$ cat src/rtl/crc16_pkg.sv
// Shared constants, FSM state type and the single-bit CRC step for the CRC16 frame checker.
package crc16_pkg;

    localparam logic [15:0] CRC16_POLY = 16'h8005;
    localparam logic [15:0] CRC16_INIT = 16'h0000;

    typedef enum logic [1:0] {
        ST_IDLE  = 2'd0,
        ST_SHIFT = 2'd1,
        ST_DONE  = 2'd2
    } crc_state_t;

    // MSB-first, non-reflected LFSR advance by one message bit
    function automatic logic [15:0] crc16_step(input logic [15:0] cur,
                                               input logic        bit_in,
                                               input logic [15:0] poly);
        logic fb;
        fb = cur[15] ^ bit_in;
        return {cur[14:0], 1'b0} ^ (fb ? poly : 16'h0000);
    endfunction

endpackage

$ cat src/rtl/crc16_frame_ctrl_if.sv
// Byte-input and CRC-result handshake bundle for crc16_frame_ctrl.
interface crc16_frame_ctrl_if;

    logic        s_valid;
    logic [7:0]  s_data;
    logic        s_last;
    logic        s_ready;
    logic        abort;
    logic        crc_valid;
    logic [15:0] crc_value;
    logic        crc_ok;
    logic        crc_ready;
    logic [15:0] frame_len;
    logic        busy;

    modport master (
        output s_valid, s_data, s_last, abort, crc_ready,
        input  s_ready, crc_valid, crc_value, crc_ok, frame_len, busy
    );

    modport slave (
        input  s_valid, s_data, s_last, abort, crc_ready,
        output s_ready, crc_valid, crc_value, crc_ok, frame_len, busy
    );

endinterface

$ cat src/rtl/crc16_lfsr_bit.sv
// Bit-serial CRC16 LFSR: load has priority over en; one message bit per enabled cycle.
module crc16_lfsr_bit
    import crc16_pkg::*;
#(
    parameter logic [15:0] POLY = CRC16_POLY,
    parameter logic [15:0] INIT = CRC16_INIT
) (
    input  logic        clk,
    input  logic        rst,
    input  logic        load,
    input  logic [15:0] init,
    input  logic        en,
    input  logic        bit_in,
    output logic [15:0] lfsr
);

    always_ff @(posedge clk) begin
        if (!rst) begin
            lfsr <= INIT;
        end else if (load) begin
            lfsr <= init;
        end else if (en) begin
            lfsr <= crc16_step(lfsr, bit_in, POLY);
        end
    end

endmodule

$ cat src/rtl/crc16_frame_ctrl.sv
// Frame sequencer for a bit-serial CRC16: accepts bytes, shifts them MSB-first,
// and presents the result with crc_ok once the last byte has been consumed.
module crc16_frame_ctrl
    import crc16_pkg::*;
#(
    parameter logic [15:0] POLY = CRC16_POLY,
    parameter logic [15:0] INIT = CRC16_INIT
) (
    input  logic                clk,
    input  logic                rst,
    crc16_frame_ctrl_if.slave   bus
);

    crc_state_t  state_q, state_d;
    logic [2:0]  bit_cnt_q;
    logic [7:0]  data_q;
    logic        last_q;
    logic        started_q;
    logic [15:0] frame_len_q;
    logic [15:0] lfsr;

    logic        s_ready;
    logic        accept;
    logic        shift_en;
    logic        lfsr_load;

    function automatic logic [15:0] sat_inc16(input logic [15:0] v);
        return (v == 16'hFFFF) ? v : v + 16'd1;
    endfunction

    always_comb begin
        state_d  = state_q;
        s_ready  = 1'b0;
        shift_en = 1'b0;
        case (state_q)
            ST_IDLE: begin
                s_ready = !bus.abort;
            end
            ST_SHIFT: begin
                shift_en = !bus.abort;
                if (bit_cnt_q == 3'd0) begin
                    if (!last_q) begin
                        // Next byte may be taken on the same edge as the final bit: no bubble
                        s_ready = !bus.abort;
                        state_d = ST_IDLE;
                    end else begin
                        state_d = ST_DONE;
                    end
                end
            end
            ST_DONE: begin
                if (bus.crc_ready) state_d = ST_IDLE;
            end
            default: state_d = ST_IDLE;
        endcase
        accept    = bus.s_valid && s_ready;
        lfsr_load = accept && !started_q;
        if (accept)    state_d = ST_SHIFT;
        if (bus.abort) state_d = ST_IDLE;
    end

    always_ff @(posedge clk) begin
        if (!rst) begin
            state_q     <= ST_IDLE;
            bit_cnt_q   <= 3'd0;
            last_q      <= 1'b0;
            started_q   <= 1'b0;
            frame_len_q <= 16'd0;
        end else begin
            state_q <= state_d;
            if (bus.abort || state_q == ST_DONE) begin
                started_q <= 1'b0;
            end else if (accept) begin
                started_q <= 1'b1;
            end
            if (accept) begin
                last_q      <= bus.s_last;
                bit_cnt_q   <= 3'd7;
                frame_len_q <= started_q ? sat_inc16(frame_len_q) : 16'd1;
            end else if (shift_en && bit_cnt_q != 3'd0) begin
                bit_cnt_q <= bit_cnt_q - 3'd1;
            end
        end
    end

    // Byte payload carries no control meaning, so it is left out of reset
    always_ff @(posedge clk) begin
        if (accept) data_q <= bus.s_data;
    end

    crc16_lfsr_bit #(
        .POLY (POLY),
        .INIT (INIT)
    ) u_lfsr (
        .clk    (clk),
        .rst    (rst),
        .load   (lfsr_load),
        .init   (INIT),
        .en     (shift_en),
        .bit_in (data_q[bit_cnt_q]),
        .lfsr   (lfsr)
    );

    assign bus.s_ready   = s_ready;
    assign bus.crc_valid = (state_q == ST_DONE);
    assign bus.crc_value = lfsr;
    assign bus.crc_ok    = (lfsr == 16'h0000);
    assign bus.frame_len = frame_len_q;
    assign bus.busy      = (state_q != ST_IDLE);

endmodule

$ cat src/flat_wrapper.sv
// flat-port wrapper written by rule: the top's interface ports become plain ports
module crc16_frame_ctrl_flat import crc16_pkg::*;
#(
    parameter logic [15:0] POLY = CRC16_POLY,
    parameter logic [15:0] INIT = CRC16_INIT
)
  (clk, rst, bus_s_valid, bus_s_data, bus_s_last, bus_abort, bus_crc_ready, bus_s_ready, bus_crc_valid, bus_crc_value, bus_crc_ok, bus_frame_len, bus_busy);
  crc16_frame_ctrl_if bus_i ();
  input  logic clk;
  input  logic rst;
  input wire logic [$bits(bus_i.s_valid)-1:0] bus_s_valid;
  input wire logic [$bits(bus_i.s_data)-1:0] bus_s_data;
  input wire logic [$bits(bus_i.s_last)-1:0] bus_s_last;
  input wire logic [$bits(bus_i.abort)-1:0] bus_abort;
  input wire logic [$bits(bus_i.crc_ready)-1:0] bus_crc_ready;
  output wire logic [$bits(bus_i.s_ready)-1:0] bus_s_ready;
  output wire logic [$bits(bus_i.crc_valid)-1:0] bus_crc_valid;
  output wire logic [$bits(bus_i.crc_value)-1:0] bus_crc_value;
  output wire logic [$bits(bus_i.crc_ok)-1:0] bus_crc_ok;
  output wire logic [$bits(bus_i.frame_len)-1:0] bus_frame_len;
  output wire logic [$bits(bus_i.busy)-1:0] bus_busy;
  assign bus_i.s_valid = bus_s_valid;
  assign bus_i.s_data = bus_s_data;
  assign bus_i.s_last = bus_s_last;
  assign bus_i.abort = bus_abort;
  assign bus_i.crc_ready = bus_crc_ready;
  assign bus_s_ready = bus_i.s_ready;
  assign bus_crc_valid = bus_i.crc_valid;
  assign bus_crc_value = bus_i.crc_value;
  assign bus_crc_ok = bus_i.crc_ok;
  assign bus_frame_len = bus_i.frame_len;
  assign bus_busy = bus_i.busy;
  crc16_frame_ctrl #(.POLY(POLY), .INIT(INIT)) u_core (.clk(clk), .rst(rst), .bus(bus_i));
endmodule
$ cat config.mk
export PLATFORM = ihp-sg13g2
export DESIGN_NAME = crc16_frame_ctrl_flat
export DESIGN_NICKNAME = d
export VERILOG_FILES = /design/src/rtl/crc16_pkg.sv /design/src/rtl/crc16_frame_ctrl_if.sv /design/src/rtl/crc16_lfsr_bit.sv /design/src/rtl/crc16_frame_ctrl.sv /design/src/flat_wrapper.sv
export SDC_FILE = /design/constraint.sdc
export NUM_CORES = 1
export LEC_CHECK = 0
export ABC_CLOCK_PERIOD_IN_PS = 3300
export BUFFER_PORTS_ARGS = -buffer_cell sg13g2_buf_1
export CAP_MARGIN = 10
export CORE_ASPECT_RATIO = 2
export CORE_MARGIN = 22
export CORE_UTILIZATION = 30
export CTS_BUF_LIST = sg13g2_buf_4 sg13g2_buf_8 sg13g2_buf_16
export DETAILED_ROUTE_END_ITERATION = 6
export SLEW_MARGIN = 20
export SYNTH_ARGS = -nofsm -noshare
export SYNTH_HDL_FRONTEND = slang
export SYNTH_SLANG_ARGS = --single-unit
$ cat constraint.sdc
create_clock -name clk -period 3.3 [get_ports clk]
set_input_delay 0.33 -clock clk [delete_from_list [all_inputs] [get_ports clk]]
set_output_delay 0.33 -clock clk [all_outputs]
set_load 0.02 [all_outputs]
$ cat ihp-sg13g2_excerpts/config.mk
# Excerpt of ihp-sg13g2/config.mk
# The design's config.mk overrides what is set with ?=.
export DONT_USE_CELLS += \
sg13g2_lgcp_1 \
sg13g2_sighold \
sg13g2_slgcp_1 \
sg13g2_dfrbp_2
export IO_PLACER_V ?= Metal2
export IO_PLACER_H ?= Metal3
export MIN_ROUTING_LAYER    ?= Metal2
export MAX_ROUTING_LAYER    ?= Metal5
$ cat ihp-sg13g2_excerpts/tech.lef
# Excerpt of ihp-sg13g2/lef/sg13g2_tech.lef
LAYER Metal1
  TYPE ROUTING ;
  DIRECTION HORIZONTAL ;
  PITCH 0.42 ;
  WIDTH 0.16 ;
END Metal1
LAYER Metal2
  TYPE ROUTING ;
  DIRECTION VERTICAL ;
  PITCH 0.48 ;
  WIDTH 0.20 ;
END Metal2
LAYER Metal3
  TYPE ROUTING ;
  DIRECTION HORIZONTAL ;
  PITCH 0.42 ;
  WIDTH 0.20 ;
END Metal3
LAYER Metal4
  TYPE ROUTING ;
  DIRECTION VERTICAL ;
  PITCH 0.48 ;
  WIDTH 0.20 ;
END Metal4
LAYER Metal5
  TYPE ROUTING ;
  DIRECTION HORIZONTAL ;
  PITCH 0.42 ;
  WIDTH 0.20 ;
END Metal5
# Excerpt of ihp-sg13g2/lef/sg13g2_stdcell.lef
SITE CoreSite
  CLASS CORE ;
  SIZE 0.48 BY 3.78 ;
END CoreSite
$ cat ihp-sg13g2_excerpts/setRC.tcl
# Excerpt of ihp-sg13g2/setRC.tcl
# Resistance in kohm and capacitance in pF, per um of wire. Final timing uses extracted values instead.
set_layer_rc -layer Metal2 -resistance 2.53519E-03 -capacitance 1.69121E-04
set_layer_rc -layer Metal3 -resistance 1.54329E-03 -capacitance 1.82832E-04
set_layer_rc -layer Metal4 -resistance 6.31424E-04 -capacitance 1.66454E-04
set_layer_rc -layer Metal5 -resistance 6.84051E-04 -capacitance 8.57431E-05
set_wire_rc -signal -resistance 2.07259E-03 -capacitance 1.73072E-04
set_wire_rc -clock -resistance 2.48603E-03 -capacitance 1.44812E-04
$ cat ihp-sg13g2_excerpts/cells.lib
/* Parts of the Liberty data used for synthesis and timing (excerpt, values as in the source). It
   holds, for a selection of cell families, the type with the most instances after synthesis (run
   1). Some cells of the worst setup path after layout (run 1) are included. Delay tables are given
   for some arcs of that path. Where several tables fit an arc's edges, the slowest sets its delay;
   tables that set no delay on this path are left out. Other cells, attributes and tables are
   omitted. */
/* ihp-sg13g2/lib/sg13g2_stdcell_typ_1p20V_25C.lib */
library (sg13g2_stdcell_typ_1p20V_25C) {
  delay_model : table_lookup;
  capacitive_load_unit (1,pf);
  leakage_power_unit : "1pW";
  time_unit : "1ns";
  voltage_unit : "1V";
  input_threshold_pct_fall : 50;
  input_threshold_pct_rise : 50;
  nom_temperature : 25;
  nom_voltage : 1.2;
  output_threshold_pct_fall : 50;
  output_threshold_pct_rise : 50;
  slew_lower_threshold_pct_fall : 20;
  slew_lower_threshold_pct_rise : 20;
  slew_upper_threshold_pct_fall : 80;
  slew_upper_threshold_pct_rise : 80;
  operating_conditions (sg13g2_stdcell_typ_1p20V_25C) {
    process : 1;
    temperature : 25;
    voltage : 1.2;
  }
  lu_table_template (TIMING_DELAY_7x7ds1) {
    variable_1 : input_net_transition;
    variable_2 : total_output_net_capacitance;
  }
  cell (sg13g2_a21oi_1) {
    area : 9.072;
    cell_leakage_power : 114.477;
    pin (Y) {
      direction : "output";
      function : "!((A1*A2)+B1)";
    }
    pin (A1) {
      direction : "input";
      capacitance : 0.00301392;
      rise_capacitance : 0.00298592;
      fall_capacitance : 0.00304192;
    }
    pin (A2) {
      direction : "input";
      capacitance : 0.00304949;
      rise_capacitance : 0.00309582;
      fall_capacitance : 0.00300316;
    }
    pin (B1) {
      direction : "input";
      capacitance : 0.00287829;
      rise_capacitance : 0.0029488;
      fall_capacitance : 0.00280779;
    }
  }
  cell (sg13g2_buf_1) {
    area : 7.2576;
    pin (X) {
      direction : "output";
      function : "A";
      timing () {
        related_pin : "A";
        timing_sense : positive_unate;
        timing_type : combinational;
        cell_rise (TIMING_DELAY_7x7ds1) {
          index_1 ("0.0186, 0.0966, 0.174, 0.3294, 0.6408, 1.263, 2.5074");
          index_2 ("0.001, 0.0234, 0.039, 0.0648, 0.108, 0.18, 0.3");
          values ( \
            "0.0497009, 0.115315, 0.158891, 0.230819, 0.350969, 0.551218, 0.884669", \
            "0.0829743, 0.149228, 0.192875, 0.26469, 0.385024, 0.585176, 0.91895", \
            "0.103788, 0.170779, 0.214343, 0.286279, 0.406452, 0.606907, 0.940268", \
            "0.132908, 0.202704, 0.246186, 0.317797, 0.437829, 0.63809, 0.971759", \
            "0.172056, 0.249008, 0.292117, 0.363637, 0.483223, 0.683356, 1.01661", \
            "0.224761, 0.315172, 0.358203, 0.429152, 0.5489, 0.747993, 1.08054", \
            "0.295565, 0.406667, 0.45348, 0.525325, 0.64542, 0.845755, 1.1786" \
          );
        }
      }
    }
    pin (A) {
      direction : "input";
      capacitance : 0.00226339;
      rise_capacitance : 0.00229273;
      fall_capacitance : 0.00223405;
    }
  }
  cell (sg13g2_dfrbpq_1) {
    area : 48.9888;
    cell_leakage_power : 510.516;
    pin (Q) {
      direction : "output";
      function : "IQ";
      timing () {
        related_pin : "CLK";
        timing_sense : non_unate;
        timing_type : rising_edge;
        cell_fall (TIMING_DELAY_7x7ds1) {
          index_1 ("0.0186, 0.0966, 0.174, 0.3294, 0.6408, 1.263, 2.5074");
          index_2 ("0.001, 0.0234, 0.039, 0.0648, 0.108, 0.18, 0.3");
          values ( \
            "0.154285, 0.209118, 0.243731, 0.300859, 0.396453, 0.555453, 0.820278", \
            "0.191894, 0.246853, 0.281603, 0.338701, 0.434144, 0.593605, 0.857955", \
            "0.217177, 0.272107, 0.306819, 0.363899, 0.459339, 0.618299, 0.883161", \
            "0.253708, 0.308658, 0.343414, 0.400468, 0.495945, 0.654813, 0.919667", \
            "0.304544, 0.359502, 0.394272, 0.451322, 0.546755, 0.705678, 0.97054", \
            "0.373717, 0.428682, 0.463415, 0.520528, 0.615938, 0.774976, 1.03977", \
            "0.460282, 0.51517, 0.549932, 0.607023, 0.702482, 0.861511, 1.12629" \
          );
        }
      }
    }
    pin (CLK) {
      direction : "input";
      capacitance : 0.00276968;
      rise_capacitance : 0.00296935;
      fall_capacitance : 0.00253673;
    }
    pin (D) {
      direction : "input";
      capacitance : 0.00141962;
      rise_capacitance : 0.00140953;
      fall_capacitance : 0.00142972;
    }
    pin (RESET_B) {
      direction : "input";
      capacitance : 0.00508666;
      rise_capacitance : 0.00509659;
      fall_capacitance : 0.00507838;
    }
    ff (IQ,IQN) {
      clear : "RESET_B'";
      clocked_on : "CLK";
      next_state : "D";
    }
  }
  cell (sg13g2_mux2_1) {
    area : 18.144;
    pin (X) {
      direction : "output";
      function : "(!S*A0)+(S*A1)";
      timing () {
        related_pin : "S";
        timing_sense : negative_unate;
        timing_type : combinational;
        when : "(A0 * !A1)";
        cell_fall (TIMING_DELAY_7x7ds1) {
          index_1 ("0.0186, 0.0966, 0.174, 0.3294, 0.6408, 1.263, 2.5074");
          index_2 ("0.001, 0.0234, 0.039, 0.0648, 0.108, 0.18, 0.3");
          values ( \
            "0.138607, 0.204684, 0.240811, 0.299048, 0.395457, 0.555442, 0.821987", \
            "0.171992, 0.237997, 0.274246, 0.332492, 0.428918, 0.58914, 0.855724", \
            "0.193266, 0.259153, 0.295551, 0.353757, 0.450214, 0.610351, 0.876965", \
            "0.223782, 0.289763, 0.326061, 0.384371, 0.480781, 0.640974, 0.90745", \
            "0.268417, 0.334422, 0.370815, 0.429111, 0.525507, 0.685743, 0.952196", \
            "0.330238, 0.396961, 0.433315, 0.491585, 0.588106, 0.748273, 1.01484", \
            "0.412935, 0.481315, 0.517845, 0.576458, 0.672935, 0.833431, 1.0999" \
          );
        }
      }
    }
    pin (A0) {
      direction : "input";
      capacitance : 0.00278055;
      rise_capacitance : 0.00282301;
      fall_capacitance : 0.00273808;
    }
    pin (A1) {
      direction : "input";
      capacitance : 0.00288461;
      rise_capacitance : 0.0029269;
      fall_capacitance : 0.00284232;
    }
    pin (S) {
      direction : "input";
      capacitance : 0.00505031;
      rise_capacitance : 0.00509659;
      fall_capacitance : 0.00500403;
    }
  }
  cell (sg13g2_nand2_1) {
    area : 7.2576;
    cell_leakage_power : 81.2456;
    pin (Y) {
      direction : "output";
      function : "!(A*B)";
    }
    pin (A) {
      direction : "input";
      capacitance : 0.00288593;
      rise_capacitance : 0.00292764;
      fall_capacitance : 0.00284422;
    }
    pin (B) {
      direction : "input";
      capacitance : 0.00297812;
      rise_capacitance : 0.00309603;
      fall_capacitance : 0.0028602;
    }
  }
}
# --- Cells and area after synthesis (run 1), for the excerpt's cell types ---
synth_cells_by_type:
  columns: ["cell", "n", "total_area_um2"]
  rows:
  - ["dfrbpq_1", 47, 2302.5]
  - ["nand2_1", 41, 297.6]
  - ["a21oi_1", 33, 299.4]
  - ["mux2_1", 9, 163.3]
  - ["buf_1", 9, 65.3]
  - ["other types (30)", 138, 1455.1]
  - ["all cells", 277, 4583.1]

# --- Slew, load and delay along the final worst setup path (run 1) ---
# Extracted parasitics: loads include the wires, and delays are computed at the effective capacitance, not at the whole load.
layout_path_start:
  path_kind: "register -> register"
  launch_clk_at_ns: 0.1756
layout_path_arcs:
  columns: ["cell", "arc", "edges", "input_wire_delay_ns", "input_transition_ns", "load_cap_pF", "arc_delay_ns"]
  rows:
  - ["dfrbpq_1", "CLK->Q", "rise->fall", 0.0000, 0.0284, 0.0408, 0.2520]
  - ["or4_1", "C->X", "fall->fall", 0.0005, 0.1299, 0.0088, 0.2314]
  - ["a21o_2", "A2->X", "fall->fall", 0.0001, 0.0591, 0.0323, 0.1950]
  - ["nor2_2", "B->Y", "fall->rise", 0.0001, 0.0750, 0.0357, 0.1602]
  - ["buf_1", "A->X", "rise->rise", 0.0003, 0.1626, 0.0505, 0.2425]
  - ["mux2_1", "S->X", "rise->fall", 0.0011, 0.2105, 0.0039, 0.2091]
layout_path_end:
  arrival_ns: 1.4678
  required_time_ns: 3.3589
  setup_slack_ns: 1.8911

==> results.json, run 1 <==
{
  "status": "finished clean",
  "critPathRequiredTime_ns": 3.36,
  "synth_cells": 277,
  "synthFlopType": "dfrbpq_1",
  "holdPathStages": 2,
  "period_share_pct": 42.7,
  "path_class": "flip-flop to flip-flop",
  "worstSetupStartpointType": "flip-flop",
  "drv_cap": 0,
  "drt_iter0_drc": 98,
  "utilization_pct": 36.2,
  "total_power_mw": 1.22,
  "netlist.area_leader.share_pct": 50.2,
  "fin_cells": 386,
  "fin_setup_tns_ns": 0,
  "setup_viol": 0,
  "antenna_found_initial": 0,
  "tightestPinTransition_ns": 0.210,
  "tap_cells": 0,
  "tritoncts": "built",
  "slew_headroom_pct": 91.6,
  "initial_core_util_pct": 30.3,
  "finalCriticalPeriod_ns": 1.41,
  "vdd_ir_drop_max_v": 0.00445,
  "seq_area_sq_um": 2300,
  "holdBufCountCts": 0,
  "fin_nets": 401,
  "fmax_ghz": 0.710,
  "yosys_warnings": 1,
  "metal4_length_microns": 168,
  "drive_above_1_share_pct": 3.63,
  "ctsResizeCount": 0,
  "wl_metal3_microns": 4320,
  "hold_class": "flip-flop to flip-flop",
  "vias": 2178,
  "area_growth_pct": 19.2,
  "grt_pass1_vias": 2197,
  "grt_usage_pct": 4.43,
  "cts_buffers": 9,
  "viasPerCell": 5.64,
  "final_cell_mix": "buf_1, dfrbpq_1, tiehi",
  "htreeDepth": 3,
  "dieArea_sq_um": 28800,
  "core_sq_um": 15100,
  "synth_area_leader_cell": "dfrbpq_1",
  "p_leak_nw": 616,
  "multi_input_area_sq_um": 2060,
  "fp.dieH_microns": 219,
  "drc": 0,
  "synth-seq-cells": 47,
  "hold_violations": 0,
  "avgSynthCellArea_sq_um": 16.5,
  "fillers": 1009,
  "p_per_area_nw_per_um2": 224,
  "overflow": 0,
  "grt_pass1_wl_microns": 13800,
  "drtPass1Iterations": 4,
  "clock_latency_ns": 0.18,
  "ff2ff_path_depth": 5,
  "io_pins": 50,
  "syn-cell-area_sq_um": 4580,
  "final_area_sq_um": 5460,
  "final_common_cell": "buf_1",
  "rows": 46,
  "grt_max_degree": 9,
  "drv_fanout": 0,
  "cts_sinks": 47,
  "n_antenna_cell": 0,
  "hpwl_microns": 7030,
  "post_cts.repair.setup_buffers": 0,
  "portBuffers": 49,
  "synth_seq_area_share_pct": 50.2,
  "totalWireLength_microns": 8990,
  "wl_per_cell_microns": 23.3,
  "dieWidth_microns": 131,
  "slew_viol_final": 0,
  "post_dp_cell_area_sq_um": 5240,
  "clock-skew-final_ns": 0.00281,
  "netlist_top_cells_area": "dfrbpq_1, a21oi_1, nand2_1, o21ai_1, mux2_1",
  "place_congestion": 0.519,
  "clk_pin_slew_worst_paths_ns": 0.03,
  "cts_root_buf": "buf_8",
  "crit_path_end_kind": "flip-flop",
  "antenna_left": 0,
  "place_inst": 376,
  "rsz0062_at_grt": "false",
  "metal2_length_microns": 4500,
  "path_max_fanout": 8,
  "ys_types": 35,
  "critPathArrivalTime_ns": 1.47,
  "clock_path_buffers": 2
}
## through the flow
step / setup WS [ns] / hold WS, ns
floorplan: 2.10 / 0.287
global placement: 1.87 / 0.309
detailed placement: 1.85 / 0.310
CTS: 1.88 / 0.315
global route: 1.81 / 0.325
finish: 1.89 / 0.312
## worst max-delay path: stages, from the launching register on
cell and delay, ns:
dfrbpq_1 0.25, or4_1 0.23, a21o_2 0.19, nor2_2 0.16, buf_1 0.24, mux2_1 0.21
## registers in the layout, summed over array words and instances, names as in the netlist
| signal | count |
|---|---|
| u_core.u_lfsr.lfsr | 16 |
| u_core.bus.frame_len | 16 |
| u_core.data_q | 8 |
| u_core.started_q | 1 |
| u_core.last_q | 1 |
| u_core.bit_cnt_q | 3 |
| u_core.state_q | 2 |
## path summary, 6_finish.rpt
check	from	to	slack, ns
hold / removal	u_core.u_lfsr.lfsr[5]	u_core.u_lfsr.lfsr[6]	0.31
hold reg to reg	u_core.u_lfsr.lfsr[5]	u_core.u_lfsr.lfsr[6]	0.31
setup / recovery	u_core.bit_cnt_q[0]	u_core.data_q[0]	1.89
setup reg to reg	u_core.bit_cnt_q[0]	u_core.data_q[0]	1.89
## cells by family after synthesis
kind of cell	Yosys count	synth area share, %
buffers and inverters	23	4.75
AO/OA/AOI/OAI	57	11.7
other	1	0.158
AND/OR/NAND/NOR	135	27.0
flip-flops	47	50.2
multiplexers	11	5.23
XOR/XNOR	3	0.950
## cell type report
type	count	share of cell area [%]
repair buffers	69	9.17
flip-flops and latches	47	42.2
clock inverters	1	0.0997
inverters	7	0.797
clock buffers	9	3.89
multi-input cells	206	37.6
tie cells	47	6.25
## cells in the mapped netlist (2+ instances only)
| cell | instances |
|---|---|
| or2_1 | 6 |
| nand3_1 | 15 |
| nand2b_1 | 3 |
| xnor2_1 | 2 |
| nor2_2 | 2 |
| nor3_1 | 11 |
| buf_2 | 2 |
| a21oi_1 | 33 |
| nor4_1 | 7 |
| nand3b_1 | 2 |
| or4_1 | 4 |
| inv_1 | 6 |
| buf_4 | 3 |
| o21ai_1 | 19 |
| nor2_1 | 11 |
| buf_8 | 2 |
| and2_1 | 13 |
| nor2b_1 | 2 |
| a22oi_1 | 2 |
| buf_1 | 9 |
| nand2_1 | 41 |
| nand4_1 | 7 |
| and3_1 | 3 |
| mux4_1 | 2 |
| mux2_1 | 9 |
| dfrbpq_1 | 47 |
| and4_1 | 6 |
## layer usage
layer	up-vias	GRT usage (%)	part of all wire, %
Metal1	1191	-	-
Metal2	963	10.8	50
Metal3	24	7.23	48
Metal4	0	0.146	1.9
Metal5	-	0	0
## power by group
part	total, mW	internal (mW)	switching [mW]
clock	0.345	0.201	0.143
sequential	0.806	0.795	0.0107
combinational	0.0706	0.0317	0.0389
total	1.22	1.03	0.193
No activity file was read; power rests on OpenSTA's default activity.
==> run 2: changes to the inputs <==
--- a/config.mk
+++ b/config.mk
@@ -5,7 +5,7 @@
 export SDC_FILE = /design/constraint.sdc
 export NUM_CORES = 1
 export LEC_CHECK = 0
-export ABC_CLOCK_PERIOD_IN_PS = 3300
+export ABC_CLOCK_PERIOD_IN_PS = 1150
 export BUFFER_PORTS_ARGS = -buffer_cell sg13g2_buf_1
 export CAP_MARGIN = 10
 export CORE_ASPECT_RATIO = 2
==> constraint.sdc (replaced) <==
create_clock -name clk -period 1.15 [get_ports clk]
set_input_delay 0.115 -clock clk [delete_from_list [all_inputs] [get_ports clk]]
set_output_delay 0.115 -clock clk [all_outputs]
set_load 0.02 [all_outputs]
==> results.json, run 2 (synthesis gave the netlist of run 1 again) <==
{
  "status": "finished, violations left",
  "violations": "setup timing",
  "drt_iter0_drc": 116,
  "rows": 46,
  "fmax_ghz": 0.863,
  "cts_buffers": 9,
  "core_sq_um": 15100,
  "final_cell_mix": "buf_1, tiehi, dfrbpq_1",
  "hp-start": "bus_s_data[2]",
  "drtPass1Iterations": 4,
  "fp.dieH_microns": 219,
  "clock_path_buffers": 2,
  "dieWidth_microns": 131,
  "n_antenna_cell": 0,
  "vdd_ir_drop_max_v": 0.00397,
  "clock_latency_ns": 0.18,
  "worstSetupStartpointType": "flip-flop",
  "path_class": "flip-flop to flip-flop",
  "clock-skew-final_ns": 0.00446,
  "hold_path_end": "u_core.data_q[2]",
  "slew_viol_final": 0,
  "dieArea_sq_um": 28800,
  "p_leak_nw": 587,
  "initial_core_util_pct": 30.3,
  "pre_cts_ws_ns": -0.0304,
  "place_congestion": 0.519,
  "post_dp_cell_area_sq_um": 5520,
  "rsz0062_at_grt": "true",
  "drv_cap": 0,
  "worst-path-buf-inv": 1,
  "wl_per_cell_microns": 22.6,
  "hold_violations": 0,
  "tritoncts": "built",
  "drive_above_1_share_pct": 9.30,
  "tightestPinTransition_ns": 0.214,
  "place_inst": 408,
  "drc": 0,
  "slew_headroom_pct": 91.5,
  "finalCriticalPeriod_ns": 1.16,
  "grt_pass1_vias": 2335,
  "ff2ff_path_depth": 6,
  "critPathMaxStageDelay_ns": 0.22,
  "grt_usage_pct": 4.66,
  "cp_cell_sequence": "and4_1 -> nand4_1 -> nor2_2 -> buf_2 -> or4_1 -> o21ai_1",
  "r2r-end": "u_core.bus.frame_len[4]",
  "period_share_pct": 101,
  "timing.rr.start": "u_core.bus.frame_len[3]",
  "area_growth_pct": 29.9,
  "tap_cells": 0,
  "hold_class": "input pin to flip-flop",
  "portBuffers": 49,
  "critPathArrivalTime_ns": 1.22,
  "hpwl_microns": 7490,
  "grt_pass1_wl_microns": 14800,
  "viasPerCell": 5.54,
  "htreeDepth": 3,
  "fin_nets": 439,
  "cts_root_buf": "buf_8",
  "totalWireLength_microns": 9710,
  "final_area_sq_um": 5950,
  "overflow": 0,
  "drv_fanout": 0,
  "p_per_area_nw_per_um2": 602,
  "path_max_fanout": 5,
  "critPathRequiredTime_ns": 1.21,
  "grt_max_degree": 9,
  "antenna_found_initial": 0,
  "cp_top_family": "simple AND/OR/NAND/NOR gates",
  "cts_sinks": 47,
  "io_pins": 50,
  "slowest_stage": "and4_1",
  "setup_viol": 3,
  "fin_ws_ns": -0.00870,
  "fin_cells": 430,
  "holdPathStages": 2,
  "reg2reg_slack_ns": -0.009,
  "vias": 2382,
  "final_common_cell": "buf_1",
  "antenna_left": 0,
  "clk_pin_slew_worst_paths_ns": 0.03,
  "crit_path_end_kind": "flip-flop",
  "holdBufCountCts": 0
}
-- run 2: cell types whose count changed in the layout (fill, tap and decap cells not counted), moves of 3 or more --
cell	delta
buf_1	+27
buf_8	+6
dfrbpq_1	-6
dfrbpq_2	+6
inv_1	+6
buf_2	+4
nor4_1	-3
nor4_2	+3
-- run 2: final cells by class --
class,instances,area (sq um)
Fill cell,1000,9150
Sequential cell,47,2310
Multi-Input combinational cell,206,2120
Timing Repair Buffer,107,889
Inverter,7,43.5
Clock buffer,9,212
Clock inverter,7,38.1
Tie cell,47,341
-- run 2: worst max path at each step --
stage               slack (ns)                        to               startpoint  cells after the start
global placement         0.004   u_core.bus.frame_len[2]            u_core.last_q                      6
detailed placement       -0.03  u_core.bus.frame_len[13]      u_core.bit_cnt_q[2]                      6
finish                  -0.009   u_core.bus.frame_len[4]  u_core.bus.frame_len[3]                      6
floorplan               -0.007   u_core.bus.frame_len[0]      u_core.bit_cnt_q[0]                      8
CTS                      0.004          u_core.data_q[3]      u_core.bit_cnt_q[2]                      5
global route              -0.1   u_core.bus.frame_len[4]  u_core.bus.frame_len[7]                      6
-- run 2: metrics by stage --
step / utilization [%] / power, mW / hold slack (ns) / TNS, ns
CTS: 38.3 / 3.59 / 0.116 / 0
floorplan: - / 2.49 / 0.221 / -0.00660
finish: 39.4 / 3.58 / 0.128 / -0.0174
global placement: 36.6 / 2.56 / 0.304 / 0
detailed placement: 36.6 / 2.56 / 0.305 / -0.0336
global route: 39.4 / 3.70 / 0.113 / -1.02
-- run 2: power by group --
group          total, mW  internal [mW]  switching, mW
Combinational      0.253          0.119          0.134
Sequential          2.31           2.28         0.0219
Clock               1.03          0.594          0.433
-- run 2: layer usage --
layer | up-vias | routed length [microns] | track usage [%]
Metal1 | 1275 | - | -
Metal2 | 1065 | 5180 | 12.1
Metal3 | 42 | 4300 | 7.15
Metal4 | 0 | 234 | 0.0488
Metal5 | - | 0 | 0
-- run 2: repair_timing --
item | CTS | global route
gates resized for setup | 1 | 21
pin swaps | 0 | 19
gates cloned | 0 | 0
hold endpoints to repair | 0 | 0
setup buffers | 0 | 6
endpoints found under the setup margin | 3 | 29
==> run 3: changes to the inputs <==
--- a/config.mk
+++ b/config.mk
@@ -5,14 +5,18 @@
 export SDC_FILE = /design/constraint.sdc
 export NUM_CORES = 1
 export LEC_CHECK = 0
+export ABC_AREA = 1
 export ABC_CLOCK_PERIOD_IN_PS = 1150
 export BUFFER_PORTS_ARGS = -buffer_cell sg13g2_buf_1
 export CAP_MARGIN = 10
+export CELL_PAD_IN_SITES_DETAIL_PLACEMENT = 0
+export CELL_PAD_IN_SITES_GLOBAL_PLACEMENT = 1
 export CORE_ASPECT_RATIO = 2
 export CORE_MARGIN = 22
 export CORE_UTILIZATION = 30
 export CTS_BUF_LIST = sg13g2_buf_4 sg13g2_buf_8 sg13g2_buf_16
 export DETAILED_ROUTE_END_ITERATION = 6
+export PLACE_DENSITY_LB_ADDON = 0.1
 export SLEW_MARGIN = 20
 export SYNTH_ARGS = -nofsm -noshare
 export SYNTH_HDL_FRONTEND = slang
==> results.json, run 3 <==
{
  "area_growth_pct": 37.0,
  "cts_root_buf": "buf_8",
  "io_pins": 50,
  "fin_setup_tns_ns": -4.01,
  "violations": "setup timing",
  "finalCriticalPeriod_ns": 1.42,
  "final_common_cell": "buf_1",
  "rows": 46,
  "synthFlopType": "dfrbpq_1",
  "fin_nets": 497,
  "viasPerCell": 4.85,
  "hold_class": "input pin to flip-flop",
  "totalWireLength_microns": 9430,
  "initial_core_util_pct": 30.3,
  "cts_sinks": 47,
  "period_share_pct": 123,
  "clk_pin_slew_worst_paths_ns": 0.03,
  "dieArea_sq_um": 28700,
  "clock_path_buffers": 2,
  "grt_usage_pct": 4.71,
  "vias": 2366,
  "slew_viol_final": 0,
  "critPathArrivalTime_ns": 1.47,
  "status": "finished, violations left",
  "fmax_ghz": 0.706,
  "antenna_left": 0,
  "antenna_found_initial": 0,
  "avgSynthCellArea_sq_um": 14.8,
  "synth_area_leader_cell": "dfrbpq_1",
  "grt_pass1_wl_microns": 14900,
  "critPathMaxStageDelay_ns": 0.18,
  "n_antenna_cell": 0,
  "synth_most_common_cell": "dfrbpq_1",
  "cp_cell_sequence": "nand3_1 -> nor3_2 -> nand3_1 -> nor3_2 -> nand3_1 -> nor3_2 -> nand3_1 -> buf_4 -> buf_4 -> nand3_1 -> nand2_2 -> nor2_2",
  "slowest_stage": "dfrbpq_2",
  "drv_cap": 0,
  "pre_cts_ws_ns": -0.341,
  "wl_per_cell_microns": 19.3,
  "final_cell_mix": "buf_1, tiehi, inv_1",
  "htreeDepth": 3,
  "synth_seq_area_share_pct": 50.3,
  "cp_top_family": "simple AND/OR/NAND/NOR gates",
  "fin_ws_ns": -0.267,
  "worstSetupStartpointType": "flip-flop",
  "drv_fanout": 0,
  "fp.dieH_microns": 219,
  "drive_above_1_share_pct": 20.5,
  "grt_pass1_vias": 2445,
  "netlist_top_cells_area": "dfrbpq_1, a21oi_1, nor2_1, inv_1, nand3_1",
  "vdd_ir_drop_max_v": 0.00536,
  "drtPass1Iterations": 4,
  "cts_buffers": 9,
  "ys_types": 26,
  "tap_cells": 0,
  "holdWs_ns": 0.115,
  "portBuffers": 49,
  "tritoncts": "built",
  "syn-cell-area_sq_um": 4580,
  "critPathRequiredTime_ns": 1.21,
  "rsz0062_at_grt": "true",
  "p_leak_nw": 565,
  "clock_latency_ns": 0.17,
  "netlist.area_leader.share_pct": 50.3,
  "slew_headroom_pct": 91.0,
  "setup_viol": 16,
  "utilization_pct": 41.5,
  "place_congestion": 0.516,
  "critical_path_depth": 12,
  "grt_max_degree": 9,
  "dieWidth_microns": 131,
  "overflow": 0,
  "p_per_area_nw_per_um2": 597,
  "synth_cells": 309,
  "hold_violations": 0,
  "clock-skew-final_ns": 0.00191,
  "synth-seq-cells": 47,
  "path_class": "flip-flop to flip-flop",
  "ff2ff_path_depth": 12,
  "ys_top_cells_by_count": "dfrbpq_1, inv_1, nor2_1, a21oi_1, nand3_1",
  "drt_iter0_drc": 85,
  "core_sq_um": 15100,
  "cpMostUsedCell": "nand3_1",
  "yosys_warnings": 1,
  "worst-path-buf-inv": 2,
  "hpwl_microns": 7450,
  "holdPathStages": 3,
  "tightestPinTransition_ns": 0.227,
  "path_max_fanout": 8,
  "crit_path_end_kind": "flip-flop",
  "drc": 0
}
run 3: cell count changes after synthesis, sizes merged, moves of 6 or more:
cell   delta
nand3    +10
and4      -6
nor2     +49
and2     -13
a21oi     +6
nand2    -12
o21ai     -8
inv      +38
run 3: worst paths after layout:
kind	slack (ns)	to	startpoint
setup / recovery	-0.27	u_core.bus.frame_len[2]	u_core.bus.frame_len[0]
hold / removal	0.12	u_core.data_q[3]	bus_s_data[3]
setup reg to reg	-0.27	u_core.bus.frame_len[2]	u_core.bus.frame_len[0]
hold reg to reg	0.29	u_core.data_q[4]	u_core.data_q[4]
run 3: routing by layer:
layer   global-route usage, %  routed length [microns]
Metal2                   11.9                     5150
Metal3                   7.50                     4160
Metal4                      0                      113
Metal5                      0                        0
run 3: kinds of logic (layout without fill, tap and decap cells):
| logic type | count (synthesis) | count (layout) | share of synthesized area, % |
|---|---|---|---|
| other | 1 | 47 | 0.159 |
| AOI/OAI and AO/OA | 53 | 53 | 10.7 |
| buffers and inverters | 56 | 189 | 7.85 |
| and+or+nand+nor | 143 | 143 | 27.7 |
| muxes | 5 | 5 | 1.98 |
| DFF | 47 | 47 | 50.3 |
| xor gates and xnor gates | 4 | 4 | 1.27 |
run 3: cell type report:
class	count	area, sq um
sequential	47	2320
clock inverter	7	38.1
tie	47	341
multi-input combinational	205	2010
clock buffer	9	212
fill	1026	8840
timing repair buffer	128	1080
inverter	45	267
run 3: metrics by stage:
stage                     cells  area, sq um  total power, mW
final                       488         6270             3.75
after global routing        488         6270             3.91
after CTS                   480         6130             3.77
after detailed placement    461         5790             2.71
after global placement      461         5790             2.71
after floorplan             355         5030             2.59
run 3: timing repair:
item | 4_1_cts | 5_1_grt
hold buffers | 0 | 0
setup buffers | 3 | 9
setup endpoints to repair | 38 | 45
resized for setup | 13 | 16
pin swaps | 3 | 9
hold endpoints to repair | 0 | 0
cloned | 0 | 0
run 3: worst register-to-register path, delay by kind of cell, from the launching register on:
| family | cells | stage delay, ns |
|---|---|---|
| and+or+nand+nor | 10 | 0.91 |
| buffers and inverters | 2 | 0.19 |
| DFF | 1 | 0.18 |
run 3: where the power goes:
group	internal (mW)	switching [mW]
Combinational	0.168	0.217
Clock	0.594	0.426
Sequential	2.31	0.0274
